File: config.mk
export PLATFORM = ihp-sg13g2
export DESIGN_NAME = clk_div_multi_flat
export DESIGN_NICKNAME = d
export VERILOG_FILES = /design/src/rtl/clk_div_pkg.sv /design/src/rtl/clk_div_multi_if.sv /design/src/rtl/clk_div_chan.sv /design/src/rtl/clk_div_multi.sv /design/src/flat_wrapper.sv
export SDC_FILE = /design/constraint.sdc
export NUM_CORES = 1
export LEC_CHECK = 0
export BUFFER_PORTS_ARGS = -buffer_cell sg13g2_buf_2
export CAP_MARGIN = 20
export CORE_UTILIZATION = 53
export DETAILED_ROUTE_END_ITERATION = 10
export PLACE_DENSITY = 0.78
export SYNTH_ARGS = -nofsm -noshare
export SYNTH_HDL_FRONTEND = slang
export SYNTH_SLANG_ARGS = --single-unit
File: constraint.sdc
create_clock -name aclk -period 1 [get_ports aclk]
set_input_delay 0.15 -clock aclk [delete_from_list [all_inputs] [get_ports aclk]]
set_output_delay 0.15 -clock aclk [all_outputs]
set_load 0.01 [all_outputs]
File: src/rtl/clk_div_pkg.sv
// Shared types and defaults for the multi-channel clock divider.
// Channel FSM encoding lives here so every unit agrees on it.
package clk_div_pkg;

  localparam int DIV_W_DEF       = 8;
  localparam int DEFAULT_DIV_DEF = 2;

  typedef enum logic {
    ST_IDLE = 1'b0,
    ST_RUN  = 1'b1
  } state_e;

endpackage

File: src/rtl/clk_div_multi_if.sv
// Control/status bundle for clk_div_multi.
// sync exists only when CLKDIV_SYNC_EN is defined.
interface clk_div_multi_if #(
  parameter int N_CH  = 2,
  parameter int DIV_W = 8
);

  logic [N_CH-1:0]       en;
  logic [N_CH*DIV_W-1:0] div;
`ifdef CLKDIV_SYNC_EN
  logic                  sync;
`endif
  logic [N_CH-1:0]       pclk;
  logic [N_CH-1:0]       rise_stb;
  logic [N_CH-1:0]       fall_stb;
  logic [N_CH-1:0]       busy;

  modport master (
`ifdef CLKDIV_SYNC_EN
    output sync,
`endif
    output en,
    output div,
    input  pclk,
    input  rise_stb,
    input  fall_stb,
    input  busy
  );

  modport slave (
`ifdef CLKDIV_SYNC_EN
    input  sync,
`endif
    input  en,
    input  div,
    output pclk,
    output rise_stb,
    output fall_stb,
    output busy
  );

endinterface

File: src/rtl/clk_div_chan.sv
// One divider channel: run FSM, half-period counter, active divisor,
// registered divided clock with rise/fall strobes.
module clk_div_chan
  import clk_div_pkg::*;
#(
  parameter int DIV_W       = DIV_W_DEF,
  parameter int DEFAULT_DIV = DEFAULT_DIV_DEF
) (
  input  logic             aclk,
  input  logic             resetn,
  input  logic             en,
  input  logic [DIV_W-1:0] div,
  input  logic             sync,
  output logic             pclk,
  output logic             rise_stb,
  output logic             fall_stb,
  output logic             busy
);

  localparam logic [DIV_W-1:0] DIV_RST = DIV_W'(DEFAULT_DIV);

  state_e           state;
  logic [DIV_W-1:0] cnt;
  logic [DIV_W-1:0] div_act;

  always_ff @(posedge aclk or negedge resetn) begin
    if (!resetn) begin
      state    <= ST_IDLE;
      cnt      <= '0;
      div_act  <= DIV_RST;
      pclk     <= 1'b0;
      rise_stb <= 1'b0;
      fall_stb <= 1'b0;
      busy     <= 1'b0;
    end else begin
      rise_stb <= 1'b0;
      fall_stb <= 1'b0;
      unique case (state)
        ST_IDLE: begin
          cnt  <= '0;
          pclk <= 1'b0;
          busy <= en;
          if (en) begin
            state   <= ST_RUN;
            div_act <= div;
          end
        end
        ST_RUN: begin
          // Priority: disable, then phase-align, then period boundary.
          if (!en) begin
            state <= ST_IDLE;
            cnt   <= '0;
            pclk  <= 1'b0;
            busy  <= 1'b0;
          end else if (sync) begin
            cnt     <= '0;
            pclk    <= 1'b0;
            div_act <= div;
          end else if (cnt == div_act) begin
            cnt      <= '0;
            pclk     <= ~pclk;
            rise_stb <= ~pclk;
            fall_stb <= pclk;
            // New divisor only at the 1->0 edge keeps periods whole.
            if (pclk) begin
              div_act <= div;
            end
          end else begin
            cnt <= cnt + DIV_W'(1);
          end
        end
      endcase
    end
  end

endmodule

File: src/rtl/clk_div_multi.sv
// N-channel programmable clock divider with per-channel enables.
// Define CLKDIV_SYNC_EN to add the sync phase-align input.
module clk_div_multi
  import clk_div_pkg::*;
#(
  parameter int N_CH        = 2,
  parameter int DIV_W       = DIV_W_DEF,
  parameter int DEFAULT_DIV = DEFAULT_DIV_DEF
) (
  input logic             aclk,
  input logic             resetn,
  clk_div_multi_if.slave  io
);

  logic sync_w;

`ifdef CLKDIV_SYNC_EN
  assign sync_w = io.sync;
`else
  assign sync_w = 1'b0;
`endif

  for (genvar i = 0; i < N_CH; i++) begin : g_chan
    clk_div_chan #(
      .DIV_W       (DIV_W),
      .DEFAULT_DIV (DEFAULT_DIV)
    ) u_chan (
      .aclk     (aclk),
      .resetn   (resetn),
      .en       (io.en[i]),
      .div      (io.div[i*DIV_W +: DIV_W]),
      .sync     (sync_w),
      .pclk     (io.pclk[i]),
      .rise_stb (io.rise_stb[i]),
      .fall_stb (io.fall_stb[i]),
      .busy     (io.busy[i])
    );
  end

endmodule
File: src/flat_wrapper.sv
// flat-port wrapper written by rule: the top's interface ports become plain ports
module clk_div_multi_flat import clk_div_pkg::*;
#(
  parameter int N_CH        = 2,
  parameter int DIV_W       = DIV_W_DEF,
  parameter int DEFAULT_DIV = DEFAULT_DIV_DEF
)
  (aclk, resetn, io_en, io_div, io_pclk, io_rise_stb, io_fall_stb, io_busy);
  clk_div_multi_if #(.N_CH(N_CH), .DIV_W(DIV_W)) io_i ();
  input logic aclk;
  input logic resetn;
  input wire logic [$bits(io_i.en)-1:0] io_en;
  input wire logic [$bits(io_i.div)-1:0] io_div;
  output wire logic [$bits(io_i.pclk)-1:0] io_pclk;
  output wire logic [$bits(io_i.rise_stb)-1:0] io_rise_stb;
  output wire logic [$bits(io_i.fall_stb)-1:0] io_fall_stb;
  output wire logic [$bits(io_i.busy)-1:0] io_busy;
  assign io_i.en = io_en;
  assign io_i.div = io_div;
  assign io_pclk = io_i.pclk;
  assign io_rise_stb = io_i.rise_stb;
  assign io_fall_stb = io_i.fall_stb;
  assign io_busy = io_i.busy;
  clk_div_multi #(.N_CH(N_CH), .DIV_W(DIV_W), .DEFAULT_DIV(DEFAULT_DIV)) u_core (.aclk(aclk), .resetn(resetn), .io(io_i));
endmodule
* Word-level counts from Yosys, hierarchy flattened
Cells that the tools add are included.
Word-level totals: input bits 20, word-level logic and storage cells 76, output and inout port bits 8, bits in registers 42
Operators by class: muxes and demuxes 40, add/subtract/negate cells 2, reductions and logical operators 2, bitwise operators 4, equality and inequality tests 14
Operators by type and width (number):
- $mux W8 | 12
- $pmux W8 S2 | 4
- $mux W1 | 20
- $add A8 B1 Y8 const B | 2
- $eq A8 B8 Y1 | 2
- $ne A2 B2 Y1 const B | 8
- $pmux W1 S2 | 4
- $reduce_and A4 Y1 | 2
- $ne A3 B2 Y1 const B | 2
- $ne A2 B1 Y1 const B | 2
- $not A1 Y1 | 4

* Depth between registers and ports, before layout
Gate-level depths: netlist of the first run.
depth after elaboration 4, depth in mapped cells 5, gate-level depth less buffers 4

* Cells and area by module
Synthesis of the first run repeated with hierarchy kept, for this count alone.
Unflattened totals: cells, all modules 269, area, all modules 4521.5 um2
By module, submodules not included:
- clk_div_chan | cells an instance 134, area an instance 2257.1 um2, sequential area each 1028.8 um2, instances 2
- clk_div_multi | cells an instance 1, area an instance 7.3 um2, sequential area each 0.0 um2, instances 1

* Worst setup path before layout of the first run
Ideal clock, no wire load.
path kind register to register, start point register u_core.g_chan[1].u_chan.cnt[0], end point register u_core.g_chan[1].u_chan.div_act[0], stages on the path, launching flop included 6, buffers on the path 1, setup slack 0.035 ns, data arrival time 0.832 ns, library setup time 0.133 ns, data required time 0.867 ns, clock period less this slack 0.965 ns, path through dfrbpq_1 -> xnor2_1 -> nand4_1 -> buf_4 -> o21ai_1 -> nand4_1
Between the ends: longest elaborated chain between the ends 3
RTL lines:
- from (decl) | RTL line clk_div_chan.sv:23 | logic [DIV_W-1:0] cnt;
- from (signal assigned) | RTL line clk_div_chan.sv:69 | cnt <= cnt + DIV_W'(1);
- $eq A8 B8 Y1 | RTL line clk_div_chan.sv:59 | end else if (cnt == div_act) begin
- $ne A2 B1 Y1 (no line)
- $reduce_and A4 Y1 (no line)
- to (signal assigned) | RTL line clk_div_chan.sv:45 | div_act <= div;
- to (signal assigned) | RTL line clk_div_chan.sv:58 | div_act <= div;
- to (signal assigned) | RTL line clk_div_chan.sv:66 | div_act <= div;
- to (decl) | RTL line clk_div_chan.sv:24 | logic [DIV_W-1:0] div_act;
No other way between the ends. A chain may end at the register's enable or synchronous reset.

* Worst setup path after layout of the first run
start point register u_core.g_chan[0].u_chan.div_act[5], end point register u_core.g_chan[0].u_chan.div_act[4]
Between the ends: longest elaborated chain between the ends 3
RTL lines (RTL line):
- from (decl) | clk_div_chan.sv:24
- from (signal assigned) | clk_div_chan.sv:45
- from (signal assigned) | clk_div_chan.sv:58
- from (signal assigned) | clk_div_chan.sv:66
- $eq A8 B8 Y1 | clk_div_chan.sv:59
- $ne A2 B1 Y1 (no line)
- $reduce_and A4 Y1 (no line)
No other way between the ends.

==> reports/metrics.csv, run 1 <==
stage,metric,value,unit
clock_network,cts_buffer_depth,2,
synthesis,ys_top_cells_by_count,"dfrbpq_1, nand4_1, nand2_1",
synthesis,synth_area_leaders,"dfrbpq_1, nand4_1, xnor2_1",
min_path,hold_start,io_en[0],
critical_path,cp-start-kind,flop,
critical_path,slowest_delay,220,ps
floorplan,dieArea,15500,sq um
outcome,violations,setup timing,
floorplan,num_tap_cells,0,
global_route,grt_pass1_wl,13.1,mm
critical_path,path_cells,xnor2_1 > buf_1 > and4_2 > buf_8 > nand4_1 > nand4_1,
critical_path,crit_buf_inv,2,
clock_network,cts_tree,built,
min_path,min_to,u_core.g_chan[0].u_chan.state,
sta,drv_fanout,0,
synthesis,ys_seq_area_share,48.6,%
synthesis,syn_area_per_cell,16.4,sq um
floorplan,start_util,54.8,%
clock_network,clk_pin_slew,50,ps
min_path,whs_path_depth,1,
sta,drv_slew,0,
clock_network,numClockSinks,42,
synthesis,syn_nets,278,
detailed_routing,drc,0,
critical_path,crit_top_cell,nand4_1,
detailed_routing,dr_wl_metal4,506,um
synthesis,yosys_warnings,1,
finish,antenna_cells,0,
finish,nets,358,
critical_path,crit_path_max_fanout,5,
detailed_routing,first_pass_iters,4,
critical_path,crit_path_top_delay_cell,and4_2,
place,gp_congestion,0.505,
sta,fmax,974,MHz
detailed_routing,metal3_length,3.54,mm
power,leakage,192,nW
finish,layout-drive-gt1-share,26.9,%
global_route,grt_max_degree,9,
critical_path,crit_family,simple AND/OR/NAND/NOR gates,
global_route,gr-total-overflow,0,
finish,area_delta_synth_final,22.8,%
finish,instances_no_fill,342,
critical_path,r2r_slack,-30,ps
global_route,grt_pass1_vias,2173,
synthesis,yosysMostFrequentCell,dfrbpq_1,
clock_network,htreeDepth,3,
critical_path,cp.required,1100,ps
global_route,antenna_found_initial,0,
detailed_routing,drt-metal2-wl,4.29,mm
synthesis,synth_top_cell_by_area,dfrbpq_1,
place,portBuffers,27,
synthesis,netlist.area_leader.share,48.6,%
sta,skew,8.51,ps
power,peakVddDrop,0.00649,V
power,p_total,3.38,mW
sta,hold_viol,0,
floorplan,die_x,124,um
critical_path,end_kind,flop,
synthesis,syn-cell-area,4230,sq um
detailed_routing,drtIter0Drc,164,
floorplan,die_h,124,um
finish,final_core_util,67.3,%
synthesis,synth_cells,258,
sta,worst_pin_slew,235,ps
place,placedCellCount,310,
critical_path,arrival,1130,ps
critical_path,crit_type,flop to flop,
sta,finalCritPeriodShare,103,%
place,place_ws,-52.7,ps
detailed_routing,wl_per_cell,24.4,um
sta,setup_viol,10,
detailed_routing,vias,2233,
critical_path,r2r_cells,6,
detailed_routing,wl,8.35,mm
synthesis,ys_seq_elements,42,
critical_path,rr_endpoint,u_core.g_chan[0].u_chan.div_act[4],
detailed_routing,ant_nets,0,
detailed_routing,viasPerCell,6.53,
clock_network,clk_latency,230,ps
critical_path,startpoint,u_core.g_chan[0].u_chan.div_act[5],
floorplan,fp-row-count,23,
global_route,gr-usage-all-layers,7.36,%
synthesis,synth_cell_type_count,18,
flow_run,drv_cap,0,
floorplan,ios,28,
sta,slew_headroom,90.6,%
power,p_per_area,651,nW/um^2
min_path,hold_path.class,primary input to flop,
clock_network,cts_buffers,9,
sta,rsz0062_at_grt,yes,
outcome,status,"complete, but fails checks",
critical_path,regToRegStartpoint,u_core.g_chan[0].u_chan.div_act[5],
sta,setup_ws,-27.0,ps
floorplan,coreArea,7720,sq um
synthesis,yosys_most_used_dff,dfrbpq_1,
clock_network,clockRootBuffer,buf_4,
place,dp_hpwl,5.95,mm
sta,min_period,1030,ps
[sequential cells by signal (all words and copies together) (netlist names)]
signal / flops
u_core.g_chan.u_chan.cnt: 16
u_core.g_chan.u_chan.div_act: 16
u_core.g_chan.u_chan.busy: 2
u_core.g_chan.u_chan.fall_stb: 2
u_core.g_chan.u_chan.pclk: 2
u_core.g_chan.u_chan.rise_stb: 2
u_core.g_chan.u_chan.state: 2
[layout make-up]
type	instances	area [sq um]
Clock buffer	9	131
Clock inverter	6	32.7
Fill cell	366	2530
Inverter	6	32.7
Multi-Input combinational cell	186	1980
Sequential cell	42	2100
Timing Repair Buffer	93	920
[worst register-to-register path, stage by stage (launching register included)]
cell,delay (ps)
dfrbpq_2,210
xnor2_1,100
buf_1,90
and4_2,220
buf_8,100
nand4_1,120
nand4_1,70
[timing repair]
action | 4_1_cts | 5_1_grt
pin swaps | 17 | 34
setup buffers | 3 | 13
gates resized for setup | 11 | 32
endpoints found under the hold margin | 0 | 1
setup endpoints to repair | 29 | 38
hold buffers | 0 | 1
[per-layer routing]
metal / part of all wire, % / GRT usage [%]
Metal5: 0 / 0
Metal4: 6.1 / 0
Metal3: 42 / 10.8
Metal2: 51 / 19.8
[stage by stage]
step | hold slack [ps] | instance area [sq um] | setup TNS, ps
global route | 1.27 | 5190 | -1670
detailed placement | 263 | 4730 | -469
floorplan | 182 | 4230 | 0
CTS | 11.2 | 4930 | -60.8
global placement | 263 | 4730 | -42.8
finish | 33.6 | 5190 | -91.4
[worst max path at each step]
stage                                               to  slack (ps)  cells after the start
floorplan           u_core.g_chan[1].u_chan.div_act[0]          30                      5
global placement    u_core.g_chan[0].u_chan.div_act[7]         -20                      5
detailed placement  u_core.g_chan[0].u_chan.div_act[7]         -50                      5
CTS                 u_core.g_chan[1].u_chan.div_act[4]         -20                      5
global route        u_core.g_chan[1].u_chan.div_act[7]        -110                      5
finish              u_core.g_chan[0].u_chan.div_act[4]         -30                      6
[cells in the final DEF (no fill, tap or decap)]
master          n
inv_1          12
nand2_1        22
dfrbpq_2       24
nor2_2          2
buf_8           8
nor3_2          2
a22oi_1        16
nand4_1        36
buf_2          38
xnor2_1        18
xor2_1         12
nor4_2          2
nor2_1          6
nor3_1         16
dlygate4sd3_1   1
and2_1         16
buf_4          14
and4_2          2
o21ai_1        18
dfrbpq_1       18
a21oi_1         4
buf_1          41
nand3_1         8
nor4_1          2
and4_1          4
[kinds of logic (layout without fill, tap and decap cells)]
family,count (synthesis),count (layout),share of synthesized area [%]
buf+inv,30,114,5.58
flops,42,42,48.6
compound gates,38,38,8.82
simple gates,118,118,26.7
xor+xnor,30,30,10.3
[power by group]
| group | internal [mW] | switching (mW) |
|---|---|---|
| logic | 0.136 | 0.157 |
| registers | 2.30 | 0.0386 |
| clock network | 0.349 | 0.396 |
Note: power is estimated with default switching activity, not from simulation.
==> run 2, diff against run 1 <==
--- a/config.mk
+++ b/config.mk
@@ -10,6 +10,7 @@
 export CORE_UTILIZATION = 53
 export DETAILED_ROUTE_END_ITERATION = 10
 export PLACE_DENSITY = 0.78
+export RECOVER_POWER = 100
 export SYNTH_ARGS = -nofsm -noshare
 export SYNTH_HDL_FRONTEND = slang
 export SYNTH_SLANG_ARGS = --single-unit
==> run 2 against run 1 <==
Compared with the run above:
- the run still ends with setup timing unresolved
- utilization down 0.82 points
- routed wire length up 0.26%
- count of clock-buffer cells in the layout unchanged
- cell count unchanged
- sequential power about the same
- largest cell class unchanged
==> reports/metrics.csv, run 2 (synthesized netlist as in run 1, its figures left out) <==
stage,metric,value,unit,change
detailed_routing,wl,8.37,mm,was 8.35 mm
clock_network,clk_latency,230,ps,about the same
global_route,gr-usage-all-layers,7.36,%,unchanged
detailed_routing,wl_per_cell,24.5,um,was 24.4 um
clock_network,clk_pin_slew,50,ps,about the same
critical_path,cp-start-kind,flop,,unchanged
sta,drv_fanout,0,,unchanged
critical_path,crit_type,flop to flop,,unchanged
outcome,status,"complete, but fails checks",,unchanged
critical_path,rr_endpoint,u_core.g_chan[1].u_chan.div_act[7],,was u_core.g_chan[0].u_chan.div_act[4]
floorplan,dieArea,15500,sq um,unchanged
power,peakVddDrop,0.00650,V,was 0.00649 V
critical_path,regToRegStartpoint,u_core.g_chan[1].u_chan.div_act[2],,was u_core.g_chan[0].u_chan.div_act[5]
place,gp_congestion,0.505,,unchanged
sta,skew,7.91,ps,was 8.51 ps
power,p_per_area,656,nW/um^2,was 651 nW/um^2
floorplan,ios,28,,unchanged
critical_path,end_kind,flop,,unchanged
critical_path,crit_path_max_fanout,6,,was 5
global_route,grt_pass1_wl,13.1,mm,unchanged
clock_network,cts_buffers,9,,unchanged
detailed_routing,first_pass_iters,4,,unchanged
global_route,antenna_found_initial,0,,unchanged
place,dp_hpwl,5.95,mm,unchanged
min_path,hold_path.class,primary input to flop,,unchanged
detailed_routing,vias,2240,,was 2233
critical_path,critPathCapture,u_core.g_chan[1].u_chan.div_act[7],,was u_core.g_chan[0].u_chan.div_act[4]
clock_network,htreeDepth,3,,unchanged
global_route,gr-total-overflow,0,,unchanged
sta,setup_ws,-28.9,ps,was -27.0 ps
detailed_routing,drtIter0Drc,175,,was 164
detailed_routing,ant_nets,0,,unchanged
sta,drv_slew,0,,unchanged
clock_network,numClockSinks,42,,unchanged
floorplan,fp-row-count,23,,unchanged
finish,area_delta_synth_final,21.3,%,was 22.8%
clock_network,cts_tree,built,,unchanged
flow_run,drv_cap,0,,unchanged
floorplan,num_tap_cells,0,,unchanged
finish,layout-drive-gt1-share,22.2,%,was 26.9%
place,place_ws,-52.7,ps,unchanged
sta,setup_viol,15,,was 10
floorplan,die_h,124,um,unchanged
sta,setup_tns,-152,ps,was -91.4 ps
sta,finalCritPeriodShare,103,%,about the same
sta,min_period,1030,ps,about the same
outcome,violations,setup timing,,unchanged
critical_path,worst-path-stages,6,,unchanged
detailed_routing,viasPerCell,6.55,,was 6.53
critical_path,r2r_slack,-30,ps,about the same
critical_path,r2r_cells,6,,unchanged
finish,antenna_cells,0,,unchanged
critical_path,arrival,1140,ps,was 1130 ps
global_route,grt_pass1_vias,2173,,unchanged
place,portBuffers,27,,unchanged
floorplan,die_x,124,um,unchanged
sta,hold_viol,0,,unchanged
sta,slew_headroom,89.7,%,was 90.6%
finish,layout_common_cells,"buf_1, nand4_1, buf_2",,"was buf_1, buf_2, nand4_1"
finish,layout_commonest_cell,buf_1,,unchanged
finish,fillCellCount,375,,was 366
critical_path,crit_top_cell,nand4_1,,unchanged
finish,nets,358,,unchanged
clock_network,clockRootBuffer,buf_4,,unchanged
floorplan,coreArea,7720,sq um,unchanged
global_route,grt_max_degree,9,,unchanged
critical_path,slowest_delay,200,ps,was 220 ps
critical_path,cp.required,1110,ps,was 1100 ps
power,leakage,192,nW,about the same
sta,fmax,972,MHz,was 974 MHz
sta,worst_pin_slew,258,ps,was 235 ps
critical_path,crit_path_top_delay_cell,dfrbpq_2,,was and4_2
floorplan,start_util,54.8,%,unchanged
clock_network,cts_buffer_depth,2,,unchanged
critical_path,crit_buf_inv,2,,unchanged
critical_path,startpoint,u_core.g_chan[1].u_chan.div_act[2],,was u_core.g_chan[0].u_chan.div_act[5]
sta,rsz0062_at_grt,yes,,unchanged
finish,biggestRegsByFlops,"u_core.g_chan.u_chan.cnt (16), u_core.g_chan.u_chan.div_act (16)",,unchanged
critical_path,path_cells,xnor2_1 > buf_1 > and4_1 > buf_4 > nand4_1 > nand4_1,,was xnor2_1 > buf_1 > and4_2 > buf_8 > nand4_1 > nand4_1
detailed_routing,drc,0,,unchanged
critical_path,crit_family,simple AND/OR/NAND/NOR gates,,unchanged
run 2: through the flow:
stage | power, mW | std cells | util, % | instance area [sq um] | hold WS (ps)
2_1_floorplan | 2.50 | 258 | - | 4230 | 182
3_3_place_gp | 2.60 | 310 | 61.2 | 4730 | 263
3_5_place_dp | 2.61 | 310 | 61.2 | 4730 | 263
4_1_cts | 3.37 | 328 | 63.9 | 4930 | 11.2
5_1_grt | 3.48 | 342 | 66.5 | 5130 | 20.6
6_report | 3.37 | 342 | 66.5 | 5130 | 48.9
run 2: worst min-delay path by stage:
stage                                                to  startpoint  cells past startpoint  slack (ps)
after floorplan           u_core.g_chan[0].u_chan.state    io_en[0]                      0         180
after global placement    u_core.g_chan[0].u_chan.state    io_en[0]                      1         260
after detailed placement  u_core.g_chan[1].u_chan.state    io_en[1]                      1         260
after CTS                 u_core.g_chan[1].u_chan.state    io_en[1]                      1          10
after global routing      u_core.g_chan[0].u_chan.state    io_en[0]                      1          20
final                     u_core.g_chan[0].u_chan.state    io_en[0]                      1          50
run 2: per-layer routing:
metal / GRT usage, % / vias up / routed length, um
Metal1: - / 1130 / -
Metal2: 19.8 / 1016 / 4290
Metal3: 10.8 / 92 / 3570
Metal4: 0 / 2 / 497
Metal5: 0 / - / 5
run 2: cell type report:
cell class | count | area [sq um] | share of cell area, %
inverter | 6 | 32.7 | 0.636
clock buffer | 9 | 131 | 2.55
sequential | 42 | 2100 | 40.9
clock inverter | 6 | 32.7 | 0.636
timing repair buffer | 93 | 856 | 16.7
multi-input combinational | 186 | 1980 | 38.5
run 2: repair_timing:
item                       CTS  global route
hold buffers                 0             1
setup endpoints to repair   29            38
pin swaps                   17            34
gates resized for setup     11            32
setup buffers                3            13
hold endpoints to repair     0             1
run 2: power by group:
group,switching (mW),total (mW),internal (mW)
registers,0.0387,2.34,2.30
clock network,0.394,0.743,0.349
logic,0.156,0.282,0.126
total,0.589,3.37,2.78
==> run 3, diff against run 2 <==
--- a/config.mk
+++ b/config.mk
@@ -9,8 +9,9 @@
 export CAP_MARGIN = 20
 export CORE_UTILIZATION = 53
 export DETAILED_ROUTE_END_ITERATION = 10
-export PLACE_DENSITY = 0.78
+export PLACE_DENSITY = 0.77
 export RECOVER_POWER = 100
 export SYNTH_ARGS = -nofsm -noshare
 export SYNTH_HDL_FRONTEND = slang
+export SYNTH_HIERARCHICAL = 1
 export SYNTH_SLANG_ARGS = --single-unit
==> run 3 against run 2 <==
Compared with the run above:
- the flow still finishes with violations (setup timing)
- die area rose by 4.9%
- hold slack improved by 1.1 ps
- count of clock-buffer cells in the layout did not move
- register-to-register slack got worse by 70 ps
- power rose by 13%
- flip-flop and latch count did not move
- clock power barely moved
- setup slack got worse by 70 ps
- non-clock buffer count rose by 22
- cell count rose by 13%
- sequential share of layout area fell by 3.7 points
- global-route usage rose by 0.74 points
==> reports/metrics.csv, run 3 <==
stage,metric,value,unit,change
outcome,status,"complete, but fails checks",,unchanged
outcome,violations,setup timing,,unchanged
global_route,antenna_found_initial,0,,unchanged
power,p_per_area,674,nW/um^2,was 656 nW/um^2
sta,skew,4.28,ps,was 7.91 ps
clock_network,clk_pin_slew,50,ps,about the same
finish,biggestRegsByFlops,"u_core/g_chan.u_chan/cnt (16), u_core/g_chan.u_chan/div_act (16)",,"was u_core.g_chan.u_chan.cnt (16), u_core.g_chan.u_chan.div_act (16)"
detailed_routing,vias,2521,,was 2240
sta,setup_ws,-99.0,ps,was -28.9 ps
synthesis,synth_area_leaders,"dfrbpq_1, nand4_1, xnor2_1",,unchanged
synthesis,synth_cells,269,,was 258
critical_path,startpoint,u_core/g_chan[1].u_chan/cnt[1],,was u_core.g_chan[1].u_chan.div_act[2]
synthesis,yosys_most_used_dff,dfrbpq_1,,unchanged
sta,drv_fanout,0,,unchanged
flow_run,drv_cap,0,,unchanged
min_path,hold_path.class,primary input to flop,,unchanged
critical_path,crit_path_max_fanout,8,,was 6
clock_network,cts_hold_buf,0,,unchanged
global_route,grt_pass1_wl,14.8,mm,was 13.1 mm
clock_network,cts_buffer_depth,2,,unchanged
sta,hold_viol,0,,unchanged
place,portBuffers,27,,unchanged
global_route,gr-total-overflow,0,,unchanged
power,swShare,20.0,%,was 17.5%
synthesis,synth_top_cell_by_area,dfrbpq_1,,unchanged
critical_path,crit_type,flop to flop,,unchanged
power,p_sw,757,uW,was 589 uW
synthesis,yosysMostFrequentCell,dfrbpq_1,,unchanged
detailed_routing,drtIter0Drc,216,,was 175
power,pwr-share-clk,19.6,%,was 22.1%
critical_path,end_kind,flop,,unchanged
clock_network,clockRootBuffer,buf_4,,unchanged
finish,layout_common_cells,"buf_1, nand4_1, buf_2",,unchanged
sta,setup_tns,-1410,ps,was -152 ps
floorplan,num_tap_cells,0,,unchanged
clock_network,htreeDepth,3,,unchanged
finish,antenna_cells,0,,unchanged
power,intPower,3.03,mW,was 2.78 mW
place,gp_congestion,0.474,,was 0.505
critical_path,slowest_delay,200,ps,about the same
finish,layout-drive-gt1-share,20.7,%,was 22.2%
critical_path,path_cells,xor2_1 > buf_1 > and4_1 > buf_8 > nand4_1 > nand3_1,,was xnor2_1 > buf_1 > and4_1 > buf_4 > nand4_1 > nand4_1
critical_path,crit_buf_inv,2,,unchanged
detailed_routing,wl,9.55,mm,was 8.37 mm
detailed_routing,viasPerCell,6.53,,was 6.55
detailed_routing,drt-metal2-wl,5.45,mm,was 4.29 mm
floorplan,die_x,127,um,was 124 um
critical_path,crit_path_top_delay_cell,dfrbpq_1,,was dfrbpq_2
sta,finalCritPeriodShare,110,%,was 103%
sta,rsz0062_at_grt,yes,,unchanged
power,p_comb_share,15.5,%,was 8.4%
finish,nets,402,,was 358
floorplan,coreArea,8320,sq um,was 7720 sq um
power,peakVddDrop,0.0102,V,was 0.00650 V
clock_network,cts_buffers,9,,unchanged
floorplan,ios,28,,unchanged
floorplan,die_h,127,um,was 124 um
synthesis,ys_seq_elements,42,,unchanged
critical_path,cp.required,1110,ps,about the same
detailed_routing,wl_per_cell,24.7,um,was 24.5 um
sta,drv_slew,0,,unchanged
place,detailed_place.area,5130,sq um,was 4730 sq um
critical_path,crit_family,simple AND/OR/NAND/NOR gates,,unchanged
clock_network,numClockSinks,42,,unchanged
detailed_routing,ant_nets,0,,unchanged
synthesis,synth_cell_type_count,25,,was 18
finish,layout_commonest_cell,buf_1,,unchanged
power,p_seq_share,64.9,%,was 69.5%
sta,fmax,910,MHz,was 972 MHz
finish,area_delta_synth_final,24.4,%,was 21.3%
global_route,grt_pass1_vias,2404,,was 2173
synthesis,netlist.area_leader.share,45.5,%,was 48.6%
critical_path,cp-start-kind,flop,,unchanged
sta,slew_headroom,87.9,%,was 89.7%
finish,final_core_util,67.6,%,was 66.5%
sta,min_period,1100,ps,was 1030 ps
detailed_routing,metal3_length,3.71,mm,was 3.57 mm
finish,stdcell_area,5630,sq um,was 5130 sq um
sta,timing.hold.ws,49.9,ps,was 48.9 ps
synthesis,syn_area_per_cell,16.8,sq um,was 16.4 sq um
floorplan,dieArea,16200,sq um,was 15500 sq um
detailed_routing,drc,0,,unchanged
detailed_routing,dr_wl_metal4,391,um,was 497 um
global_route,grt_max_degree,9,,unchanged
floorplan,start_util,54.4,%,was 54.8%
detailed_routing,first_pass_iters,4,,unchanged
sta,setup_viol,33,,was 15
clock_network,clk_latency,230,ps,about the same
sta,worst_pin_slew,303,ps,was 258 ps
floorplan,fp-row-count,24,,was 23
place,dp_hpwl,6.80,mm,was 5.95 mm
synthesis,syn-cell-area,4520,sq um,was 4230 sq um
critical_path,arrival,1210,ps,was 1140 ps
place,place_ws,-57.4,ps,was -52.7 ps
critical_path,regToRegStartpoint,u_core/g_chan[1].u_chan/cnt[1],,was u_core.g_chan[1].u_chan.div_act[2]
min_path,hold_start,io_en[0],,unchanged
global_route,gr-usage-all-layers,8.11,%,was 7.36%
synthesis,ys_top_cells_by_count,"dfrbpq_1, nand4_1, nand3_1",,"was dfrbpq_1, nand4_1, nand2_1"
power,leakage,202,nW,was 192 nW
clock_network,cts_tree,built,,unchanged
synthesis,ys_seq_area_share,45.5,%,was 48.6%
synthesis,yosys_warnings,6,,was 1
==> run 3: cell count changes after synthesis, sizes merged, moves of 8 or more <==
cell and delta:
a221oi +16, a22oi -16, and3 +16, buf -8
nand2 -16, nand3 +14, nand4 -10, nor2b +16
==> run 3: through the flow <==
stage,cells,total power [mW]
after floorplan,272,2.78
after global placement,344,2.96
after detailed placement,344,2.98
after CTS,376,3.76
after global routing,386,3.94
final,386,3.79
==> run 3: path summary, 6_finish.rpt <==
check	end	slack, ps	cells past startpoint
setup / recovery	u_core/g_chan[1].u_chan/div_act[4]	-100	6
hold / removal	u_core/g_chan[0].u_chan/state	50	1
setup reg to reg	u_core/g_chan[1].u_chan/div_act[4]	-100	6
hold reg to reg	u_core/g_chan[0].u_chan/busy	290	1
max in group asynchronous	u_core/g_chan[0].u_chan/fall_stb	200	3
min in group asynchronous	u_core/g_chan[1].u_chan/div_act[5]	220	1
==> run 3: per-layer routing <==
metal | part of all wire, % | up-vias | global-route usage (%)
Metal4 | 4.1 | 0 | 0.266
Metal2 | 57 | 1171 | 22.3
Metal5 | 0 | - | 0
Metal1 | - | 1257 | -
Metal3 | 39 | 93 | 11.3
==> run 3: cell families after synthesis <==
group | Yosys count | share of synthesized area (%)
other cells | 1 | 0.161
compound gates | 38 | 9.55
xor+xnor | 30 | 9.63
simple gates | 136 | 30.3
buf+inv | 22 | 4.82
flops | 42 | 45.5
==> run 3: final cells by class <==
cell class | count | area (sq um)
fillers | 392 | 2690
multi-input cells | 204 | 2330
flip-flops and latches | 42 | 2100
repair buffers | 115 | 974
clock buffers | 9 | 131
clock inverters | 6 | 32.7
inverters | 6 | 32.7
tie cells | 4 | 29.0
==> run 3: power groups by stage <==
stage / sequential (mW) / clock (mW) / combinational (mW)
finish: 2.46 / 0.743 / 0.588
global route: 2.47 / 0.827 / 0.644
CTS: 2.45 / 0.760 / 0.545
detailed placement: 2.47 / 0 / 0.505
global placement: 2.47 / 0 / 0.488
floorplan: 2.47 / 0 / 0.309
==> run 3: worst register-to-register path: cells and delay by family, from the launching register on <==
family        cells  stage delay (ps)
xor+xnor          1              180
simple gates      3              380
flops             1              200
buf+inv           2              220
==> run 3: timing repair <==
action	4_1_cts	5_1_grt
resized for setup	15	26
endpoints found under the setup margin	34	38
pin swaps	16	46
setup buffers	17	12
cloned	0	0
